<file path="src/rtl/spindle_cfg_scheduler.sv">
// rtl/spindle_cfg_scheduler.sv - frame-aligned atomic commit of host parameter writes
module spindle_cfg_scheduler #(
    parameter int DEPTH     = 4,
    parameter int FRAME_LEN = 16,
    parameter int CW        = 8
) (
    input  logic                     sim_clk,
    input  logic                     reset_global,
    input  logic                     wr_valid,
    output logic                     wr_ready,
    input  logic [2:0]               wr_addr,
    input  logic [31:0]              wr_data,
    input  logic                     force_commit,
    output logic [255:0]             cfg_out,
    output logic [$clog2(DEPTH):0]   pending_cnt,
    output logic                     frame_tick,
    output logic                     commit_done,
    output logic [7:0]               cfg_epoch
);
    localparam int AW    = $clog2(DEPTH);
    localparam int CNT_W = AW + 1;

    typedef enum logic {IDLE, COMMIT} state_t;

    function automatic logic [31:0] cfg_default(input logic [2:0] k);
        case (k)
            3'd0:    return 32'h3F66_6666;
            3'd1:    return 32'h3F66_6666;
            3'd2:    return 32'h0000_0000;
            3'd3:    return 32'h42A0_0000;
            3'd4:    return 32'h42A0_0000;
            3'd5:    return 32'h0000_0001;
            3'd6:    return 32'h3E71_4120;
            default: return 32'h3D14_4674;
        endcase
    endfunction

    state_t            state_q, state_d;
    logic [CW-1:0]     frame_cnt_q, frame_cnt_d;
    logic [AW-1:0]     head_q, head_d, tail_q, tail_d;
    logic [CNT_W-1:0]  cnt_q, cnt_d;
    logic [2:0]        addr_mem_q [DEPTH];
    logic [2:0]        addr_mem_d [DEPTH];
    logic [31:0]       data_mem_q [DEPTH];
    logic [31:0]       data_mem_d [DEPTH];
    logic [31:0]       cfg_q [8];
    logic [31:0]       cfg_d [8];
    logic              done_q, done_d;
    logic [7:0]        epoch_q, epoch_d;
    logic              push;

    assign wr_ready    = (state_q == IDLE) && (cnt_q < CNT_W'(DEPTH));
    assign frame_tick  = (frame_cnt_q == CW'(FRAME_LEN - 1));
    assign push        = wr_valid & wr_ready;
    assign pending_cnt = cnt_q;
    assign commit_done = done_q;
    assign cfg_epoch   = epoch_q;

    for (genvar k = 0; k < 8; k++) begin : g_cfg
        assign cfg_out[32*k +: 32] = cfg_q[k];
    end

    always_comb begin
        state_d     = state_q;
        frame_cnt_d = frame_tick ? '0 : frame_cnt_q + CW'(1);
        head_d      = head_q;
        tail_d      = tail_q;
        cnt_d       = cnt_q;
        addr_mem_d  = addr_mem_q;
        data_mem_d  = data_mem_q;
        cfg_d       = cfg_q;
        done_d      = 1'b0;
        epoch_d     = epoch_q;
        case (state_q)
            IDLE: begin
                if (push) begin
                    addr_mem_d[tail_q] = wr_addr;
                    data_mem_d[tail_q] = wr_data;
                    tail_d             = tail_q + AW'(1);
                    cnt_d              = cnt_q + CNT_W'(1);
                end
                // a push on the triggering edge joins this commit
                if ((frame_tick || force_commit) && (cnt_q != '0 || push))
                    state_d = COMMIT;
            end
            default: begin
                cfg_d[addr_mem_q[head_q]] = data_mem_q[head_q];
                head_d = head_q + AW'(1);
                cnt_d  = cnt_q - CNT_W'(1);
                if (cnt_q == CNT_W'(1)) begin
                    state_d = IDLE;
                    epoch_d = epoch_q + 8'd1;
                    done_d  = 1'b1;
                end
            end
        endcase
    end

    always_ff @(posedge sim_clk or posedge reset_global) begin
        if (reset_global) begin
            state_q     <= IDLE;
            frame_cnt_q <= '0;
            head_q      <= '0;
            tail_q      <= '0;
            cnt_q       <= '0;
            done_q      <= 1'b0;
            epoch_q     <= '0;
            for (int i = 0; i < DEPTH; i++) begin
                addr_mem_q[i] <= '0;
                data_mem_q[i] <= '0;
            end
            for (int k = 0; k < 8; k++) cfg_q[k] <= cfg_default(3'(k));
        end else begin
            state_q     <= state_d;
            frame_cnt_q <= frame_cnt_d;
            head_q      <= head_d;
            tail_q      <= tail_d;
            cnt_q       <= cnt_d;
            done_q      <= done_d;
            epoch_q     <= epoch_d;
            addr_mem_q  <= addr_mem_d;
            data_mem_q  <= data_mem_d;
            cfg_q       <= cfg_d;
        end
    end
endmodule

</file>
<file path="config.mk">
export PLATFORM = asap7
export DESIGN_NAME = spindle_cfg_scheduler
export DESIGN_NICKNAME = d
export VERILOG_FILES = /design/src/rtl/spindle_cfg_scheduler.sv
export SDC_FILE = /design/constraint.sdc
export NUM_CORES = 1
export LEC_CHECK = 0
export BUFFER_PORTS_ARGS = -buffer_cell BUFx2_ASAP7_75t_R
export CORE_MARGIN = 3
export CORE_UTILIZATION = 60
export CORNER = BC
export CTS_CLUSTER_DIAMETER = 5
export DETAILED_ROUTE_END_ITERATION = 7
export GPL_TIMING_DRIVEN = 0
export PLACE_DENSITY = 0.84
export SETUP_SLACK_MARGIN = 30.0
export SLEW_MARGIN = 20
export SYNTH_ARGS = -nofsm -noshare
export SYNTH_HDL_FRONTEND = slang
export SYNTH_SLANG_ARGS = --single-unit
</file>
<file path="constraint.sdc">
# times in ps, capacitances in fF
create_clock -name sim_clk -period 1940 [get_ports sim_clk]
set_clock_uncertainty 15 [all_clocks]
set_input_delay 291 -clock sim_clk [delete_from_list [all_inputs] [get_ports sim_clk]]
set_output_delay 291 -clock sim_clk [all_outputs]
set_load 2 [all_outputs]
</file>
==> results of run 1 <==
-- worst paths after layout --
kind | start | to | slack [ps]
worst max-delay path | frame_cnt_q[0] | frame_tick | 1420
worst min register to register | cfg_out[211] | cfg_out[211] | 24
max in group asynchronous | reset_global | cfg_out[206] | 1527
worst min-delay path | cfg_out[211] | cfg_out[211] | 24
worst max register to register | head_q[0] | cfg_out[141] | 1657
min in group asynchronous | reset_global | data_mem_q[52] | 210
-- final cells by class --
type | instances | share of cell area, %
flip-flops and latches | 421 | 44.4
tie cells | 421 | 5.12
well taps | 160 | 1.30
plain buffers | 134 | 2.97
clock inverters | 24 | 0.681
inverters | 344 | 4.20
clock buffers | 62 | 4.78
repair buffers | 318 | 7.13
multi-input cells | 1042 | 29.5
-- flip-flops by register name (all words and copies together), names as in the netlist --
register     cells
cfg_out        256
data_mem_q     128
addr_mem_q      12
cfg_epoch        8
frame_cnt_q      8
pending_cnt      3
head_q           2
tail_q           2
commit_done      1
state_q          1
-- layout by cell type, fill, tap and decap left out, types with 7 or more instances in the layout --
master       Yosys  final
XNOR2x2         11     11
AND2x2           8      8
OA21x2         208    208
AOI21x1        257    257
INVx5            0     11
NAND2x1        215    215
INVx4            0      7
BUFx2          110    421
OA211x2         69     69
BUFx6f           9      9
NOR2x1          37     37
AND3x1         197    197
BUFx3           14     14
INVx1          343    342
TIEHIx1          1    421
DFFASRHQNx1    421    421
BUFx16f          0     54
BUFx8            0     11
OR3x1           13     13
-- per-layer routing --
layer  global-route usage (%)  wire, um  vias up
M4                       5.25      1350      276
M1                          -         -     7379
M3                       24.0      3820     2021
M6                          0         1        0
M5                       3.69       407        4
M7                          0         0        -
M2                       24.4      2260    11700
-- worst max-delay path: stages, from the launching register on --
cell	delay (ps)
DFFASRHQNx1	52
OR3x1	33
NOR2x1	14
AND3x1	22
BUFx2	17
-- per-stage QoR --
step | hold slack (ps) | util, %
after floorplan | 23.1 | -
after global placement | 24.1 | 70.9
after detailed placement | 24.4 | 71.6
after CTS | 24.6 | 75.8
after global routing | 25.0 | 75.8
final | 24.3 | 75.8
-- cell families after synthesis --
group                  share of synthesized area [%]
flip-flops                                      54.8
AND/OR/NAND/NOR                                 14.5
other                                         0.0150
buffers and inverters                           8.83
AO/OA/AOI/OAI                                   21.0
XOR/XNOR                                       0.881
-- power by group --
part           leakage [nW]  internal, mW  switching, mW  total (mW)
clock                  18.8         0.256          0.154       0.410
combinational           113         0.418          0.601        1.02
sequential             52.2         0.562          0.118       0.680
total                   184          1.24          0.873        2.11
==> flow_summary.toml, run 1 <==
[global_route]
grt_max_degree = 49
grt_pass1_wl_mm = 11.7
grt_overflow_total = 0
grt_pass1_vias = 19200
grt.total_usage_pct = 11.7

[logic_synthesis]
ys_seq_area_share_pct = 54.8
synth_top_cell_by_area = "DFFASRHQNx1"
synthFlopType = "DFFASRHQNx1"
synth_common_cells = "DFFASRHQNx1 (421), INVx1 (343), AOI21x1 (257)"
yosysUniqueCellTypes = 28
synth.most_common_cell = "DFFASRHQNx1"
synth_top_cell_area_share_pct = 54.8
yosys-top-cells-area = "DFFASRHQNx1 (55%), AOI21x1 (10%), OA21x2 (7.3%), NAND2x1 (6.5%), AND3x1 (5.9%)"
async_flop_share_pct = 100
netlist_instances = 1942
ys_ff_latch = 421
avgSynthCellArea_um2 = 0.150
synth_warnings = 1
synth_area_um2 = 291

[worst_hold_path]
hold_path_depth = 1
hold_path_class = "reg -> reg"

[placement]
portBuffers = 308
place_area_um2 = 340
hpwl_mm = 6.08
gp_congestion = 0.602
pre_cts_slack_ps = 1474
post-place-cells = 2840

[die]
die-area_um2 = 786
placementRows = 80
die_w_um = 28.0
start_util_pct = 61.4
ioPinCount = 309
dieHeight_um = 28.0
core_area_um2 = 475

[detailed_routing]
first_pass_iters = 4
drt_iter0_markers = 548
ant_nets = 0
wirelength_mm = 7.84
vias = 21400
routedWlPerCell_um = 2.68
post-route-drc-count = 0
viasPerCell = 7.30

[clock_network]
cts_tree = "done"
cts_max_level = 2
clock_sinks = 421
cts_hold_buf = 0
cts_setup_buffers = 0
cts_buffers = 47
cts_buffer_depth = 3
cts-root-buf = "BUFx8"
cts_resized = 0
cts.reportedPaths.clkPinSlew_ps = 10
clock_latency_ps = 74

[critical_path]
worstPathMaxFanout = 4
path_class = "reg -> out"
cp.required_ps = 1634
worst_setup_path_end_kind = "output pin"
worstSetupStartpointType = "flop"
arrival_ps = 214
reg2regPathDepth = 8

[timing]
setup_tns_ps = 0
tightest_slew_ps = 96.6
rsz0062_at_grt = "no"
final.period_utilization_pct = 26.8
finalSetupViolCount = 0
fmax_mhz = 1920
period_minus_slack_ps = 520
drv_slew = 0
finalWorstSetupSlack_ps = 1420
finalHoldViolCount = 0
max_slew_margin_pct = 69.8

[final_layout]
area_growth_pct = 23.5
ff_latch_area_um2 = 160
fill_cells = 2250
multiInputGateArea_um2 = 106
drive_gt1_share_pct = 30.6
num_antenna_cells = 0
design_area_um2 = 360
final_nets = 2768
final_cells = 2926

[power]
vdd_drop_max_mv = 3.36
p_per_area_nw_per_um2 = 5860
total_power_mw = 2.11
p_leak_nw = 184

[run_status]
status = "completed"

[run]
max_cap_viol_count = 0
(Power assumes the default switching activity.)
==> inputs of run 2 (changes only) <==
CORE_UTILIZATION = 58   (was 60)
PLACE_DENSITY = 0.82   (was 0.84)
clock period = 520 ps   (was 1940 ps; I/O delays follow)
==> run 2 against run 1 <==
  * Sequential power grew to 3.7 times the previous value
  * Critical path type unchanged
  * Critical endpoint unchanged
  * Die area up 2.7%
  * Wire length decreased by 1.1%
  * Combinational power grew to 3.7 times the previous value
==> flow_summary.toml, run 2 (synthesis results as in run 1) <==
[clock_network]
cts_buffer_depth = 3
cts_max_level = 2
cts_hold_buf = 0
cts_setup_buffers = 0
cts_buffers = 50
clock_sinks = 421
clock_latency_ps = 76
cts.reportedPaths.clkPinSlew_ps = 10
cts_resized = 0
cts-root-buf = "BUFx8"
cts_tree = "done"

[critical_path]
cp.required_ps = 427
critPathCapture = "frame_tick"
worstPathMaxFanout = 4
reg2reg_slack_ps = 235
arrival_ps = 214
crit_start = "frame_cnt_q[0]"
reg2regPathDepth = 8
path_class = "reg -> out"
worstSetupStartpointType = "flop"
reg2reg_from = "head_q[0]"
worst_setup_path_end_kind = "output pin"
rr_endpoint = "cfg_out[79]"

[placement]
place_area_um2 = 339
portBuffers = 308
gp_congestion = 0.600
hpwl_mm = 5.93

[global_route]
grt_pass1_wl_mm = 11.3
grt_use_m2_pct = 23.9
grt_max_degree = 120
grt_pass1_vias = 18800
grt_overflow_total = 0
grt.total_usage_pct = 11.2
grtUsagem3_pct = 23.6
busiest_layer = "M2"
grt_util_m4_pct = 5.07

[final_layout]
num_antenna_cells = 0
area_growth_pct = 24.4
ff_latch_area_um2 = 160
largest_reg_flops = 256
design_area_um2 = 362
final_nets = 2766
fill_cells = 2385
layout_common_cells = "BUFx2 (421), DFFASRHQNx1 (421), TIEHIx1 (421), INVx1 (342), AOI21x1 (257)"
drive_gt1_share_pct = 30.7
multiInputGateArea_um2 = 106

[power]
switching_share_pct = 41.4
combPwrFrac_pct = 47.5
p_switching_mw = 3.29
vdd_drop_max_mv = 7.64
power_frac_clock_pct = 20.6
p_leak_nw = 184
p_per_area_nw_per_um2 = 22000
power.share.sequential_pct = 31.9
p_int_mw = 4.67
total_power_mw = 7.97

[detailed_routing]
routedWlPerCell_um = 2.64
ant_nets = 0
first_pass_iters = 4
post-route-drc-count = 0
viasPerCell = 7.21
wirelength_mm = 7.75
vias = 21200
drt_iter0_markers = 637

[run]
max_cap_viol_count = 0

[timing]
fmax_mhz = 3260
drv_slew = 0
tightest_slew_ps = 298
max_slew_margin_pct = 7.01
worst_hold_slack_ps = 5.78
setup_tns_ps = 0
final.period_utilization_pct = 59.1
period_minus_slack_ps = 307
rsz0062_at_grt = "no"
finalHoldViolCount = 0
finalSetupViolCount = 0

[run_status]
status = "completed"

[die]
core_area_um2 = 495
dieHeight_um = 28.4
die-area_um2 = 807
ioPinCount = 309
start_util_pct = 58.9
placementRows = 82
die_w_um = 28.4

[worst_hold_path]
hold_path_class = "in -> reg"
hold_path_depth = 2
## run 2: changes by cell type in the layout (fill, tap and decap cells not counted), sizes merged
cell,change
CKINVDC,+9
BUF,-4
INV,-2
## run 2: critical path, cell delays in order (launching register included)
cell         delay, ps
DFFASRHQNx1         51
OR3x1               33
NOR2x1              14
AND3x1              23
BUFx2               18
## run 2: area by class of cell
class / count / area share, %
buffer: 134 / 2.95
clock buffer: 63 / 4.95
clock inverter: 31 / 1.48
inverter: 344 / 4.20
multi-input combinational: 1042 / 29.2
sequential: 421 / 44.0
tap: 164 / 1.32
tie: 421 / 5.08
timing repair buffer: 313 / 6.74
## run 2: metal layers
layer / vias to the layer above / routed length [um]
M3: 1863 / 3830
M4: 258 / 1330
M7: - / 0
M2: 11700 / 2300
M1: 7380 / -
M5: 4 / 282
M6: 0 / 7
## run 2: worst min-delay path by stage
stage                       from        endpoint
finish               wr_data[23]  data_mem_q[23]
global route          wr_data[9]  data_mem_q[73]
CTS                  wr_data[11]  data_mem_q[43]
detailed placement  cfg_out[177]    cfg_out[177]
global placement    cfg_out[126]    cfg_out[126]
floorplan           cfg_out[245]    cfg_out[245]
## run 2: per-stage QoR
step	util (%)	setup WS (ps)	std cells
floorplan	-	32.1	2362
detailed placement	68.4	249	2838
CTS	73.1	210	2932
global route	73.2	205	2933
global placement	68.1	-145	2834
finish	73.2	213	2933
## run 2: power groups by stage
stage	registers [mW]	clock network, mW	logic [mW]
finish	2.54	1.64	3.79
global route	2.57	1.69	3.94
floorplan	2.52	0	2.85
detailed placement	2.55	0	3.77
global placement	2.57	0	3.72
CTS	2.53	1.64	3.78
==> inputs of run 3 (changes only) <==
CORE_UTILIZATION = 53   (was 58)
PLACE_DENSITY = 0.79   (was 0.82)
clock period = 250 ps   (was 520 ps; I/O delays follow)
==> run 3 against run 2 <==
  * The run now ends with setup timing unresolved
  * Register-to-register slack worse by 240 ps
  * Clock-buffer cell count decreased by 3
  * Global-route usage is 0.66 points higher
  * Core utilization grew 3.6 points
  * Critical endpoint is now cfg_out[144]
  * Cell count rose by 12%
  * Sequential power rose by 110%
  * Die area increased by 7.4%
  * Flip-flop and latch count unchanged
  * Clock power is 100% higher
  * First-iteration DRC count fell by 35%
  * Worst hold slack worse by 3.6 ps
==> flow_summary.toml, run 3 (synthesis results as in run 1) <==
[die]
die-area_um2 = 867
placementRows = 85
core_area_um2 = 537
start_util_pct = 54.3
dieHeight_um = 29.4
die_w_um = 29.4
ioPinCount = 309

[detailed_routing]
wirelength_mm = 9.18
first_pass_iters = 4
routedWlPerCell_um = 2.80
m3WireLength_mm = 4.79
wl_m2_mm = 2.59
wl_m4_mm = 1.47
vias = 23800
viasPerCell = 7.25
ant_nets = 0
post-route-drc-count = 0
drt_iter0_markers = 416

[clock_network]
cts-root-buf = "BUFx8"
cts_max_level = 2
cts.reportedPaths.clkPinSlew_ps = 12
clock_latency_ps = 77
cts_buffers = 50
clock_sinks = 421
cts_buffer_depth = 3
cts_tree = "done"

[placement]
portBuffers = 308
gp_congestion = 0.594
pre_cts_slack_ps = -6.04
hpwl_mm = 6.08

[timing]
final.period_utilization_pct = 101
finalSetupViolCount = 24
finalHoldViolCount = 0
rsz0062_at_grt = "yes"
finalWorstSetupSlack_ps = -3.12
tightest_slew_ps = 304
drv_slew = 0
fmax_mhz = 3950
max_slew_margin_pct = 5.09
period_minus_slack_ps = 253

[run_status]
violations = "setup timing"
status = "finished, violations left"

[final_layout]
final_nets = 3104
largest_reg_flops = 256
layout_common_cells = "BUFx2 (467), DFFASRHQNx1 (421), TIEHIx1 (421), INVx1 (338), AOI21x1 (257)"
area_growth_pct = 41.4
final_common_cell = "BUFx2"
num_antenna_cells = 0
drive_gt1_share_pct = 40.5
fill_cells = 2219

[worst_hold_path]
whs_endpoint = "data_mem_q[92]"
hold_path_depth = 5
hold_path_class = "in -> reg"
holdCritStartpoint = "wr_data[28]"

[global_route]
grt.total_usage_pct = 11.9
grt_max_degree = 128
grt_overflow_total = 0
grt_pass1_vias = 20900
grt_pass1_wl_mm = 12.8

[power]
p_leak_nw = 238
vdd_drop_max_mv = 15.4
p_per_area_nw_per_um2 = 49200
total_power_mw = 20.3

[critical_path]
crit_chain = "BUFx6f -> BUFx6f -> BUFx12f -> BUFx12f -> BUFx12f -> NAND2x1 -> OA211x2 -> NOR2x2 -> AND3x1 -> AOI21x1"
cpMostUsedCell = "BUFx12f"
reg2reg_from = "head_q[0]"
cp.required_ps = 292
path_class = "reg -> reg"
reg2reg_slack_ps = -3
reg2regPathDepth = 10
crit_path_max_incr_delay_ps = 46
slowest_stage = "DFFASRHQNx1"
arrival_ps = 295
worstSetupStartpointType = "flop"
rr_endpoint = "cfg_out[144]"
worstPathMaxFanout = 7
worst_setup_path_end_kind = "flop"

[run]
max_cap_viol_count = 0
## run 3: through the flow
stage / utilization (%) / hold slack, ps / instances / instance area, um2 / TNS [ps]
after global placement: 63.6 / 24.1 / 2840 / 342 / -6253
after CTS: 74.5 / 0.0774 / 3201 / 400 / -2.97
final: 76.8 / 2.17 / 3275 / 412 / -27.4
after detailed placement: 63.8 / 24.3 / 2843 / 343 / -189
after global routing: 76.8 / 0.733 / 3275 / 412 / -80.3
after floorplan: - / 23.1 / 2362 / 314 / 0
## run 3: layer usage
| metal | global-route usage [%] | up-vias | share of wire [%] |
|---|---|---|---|
| M7 | 0 | - | 0 |
| M6 | 0 | 0 | 0 |
| M5 | 2.44 | 2 | 3.6 |
| M4 | 4.62 | 338 | 16 |
| M3 | 26.1 | 2322 | 52 |
| M2 | 24.4 | 13000 | 28 |
| M1 | - | 8054 | - |
## run 3: where the power goes
| group | switching (mW) | internal, mW | leakage (nW) |
|---|---|---|---|
| combinational | 5.72 | 5.87 | 166 |
| clock | 1.30 | 2.05 | 19.9 |
| sequential | 0.968 | 4.36 | 52.2 |
| total | 7.98 | 12.3 | 238 |
## run 3: worst max path at each step
stage	startpoint	to	slack (ps)	cells after the start
finish	head_q[0]	cfg_out[144]	-3	10
global route	frame_cnt_q[2]	frame_tick	-6	4
CTS	frame_cnt_q[2]	frame_tick	-3	4
detailed placement	head_q[0]	cfg_out[144]	-6	8
global placement	reset_global	cfg_out[206]	-116	2
floorplan	head_q[0]	cfg_out[61]	12	8
## run 3: worst max-delay path, delay by kind of cell (launching register included)
family	cells	cell delay (ps)
AND/OR/NAND/NOR	3	46
AO/OA/AOI/OAI	2	33
flip-flops	1	46
buffers and inverters	5	80
## run 3: timing repair
| action | CTS | global route |
|---|---|---|
| gates resized for setup | 346 | 100 |
| hold endpoints to repair | 237 | 0 |
| setup endpoints to repair | 400 | 378 |
| setup buffers | 67 | 59 |
| cloned | 59 | 15 |
| pin swaps | 85 | 220 |
| hold buffers | 140 | 0 |
## run 3: cell type report
| class | count | area [um2] | share of cell area (%) |
|---|---|---|---|
| Sequential cell | 421 | 160 | 38.7 |
| Clock buffer | 60 | 17.3 | 4.20 |
| Inverter | 344 | 15.3 | 3.72 |
| Timing Repair Buffer | 651 | 59.9 | 14.5 |
| Multi-Input combinational cell | 1042 | 110 | 26.7 |
| Clock inverter | 32 | 4.94 | 1.20 |
| Tap cell | 170 | 4.96 | 1.20 |
| Tie cell | 421 | 18.4 | 4.47 |
| Buffer | 134 | 21.5 | 5.23 |
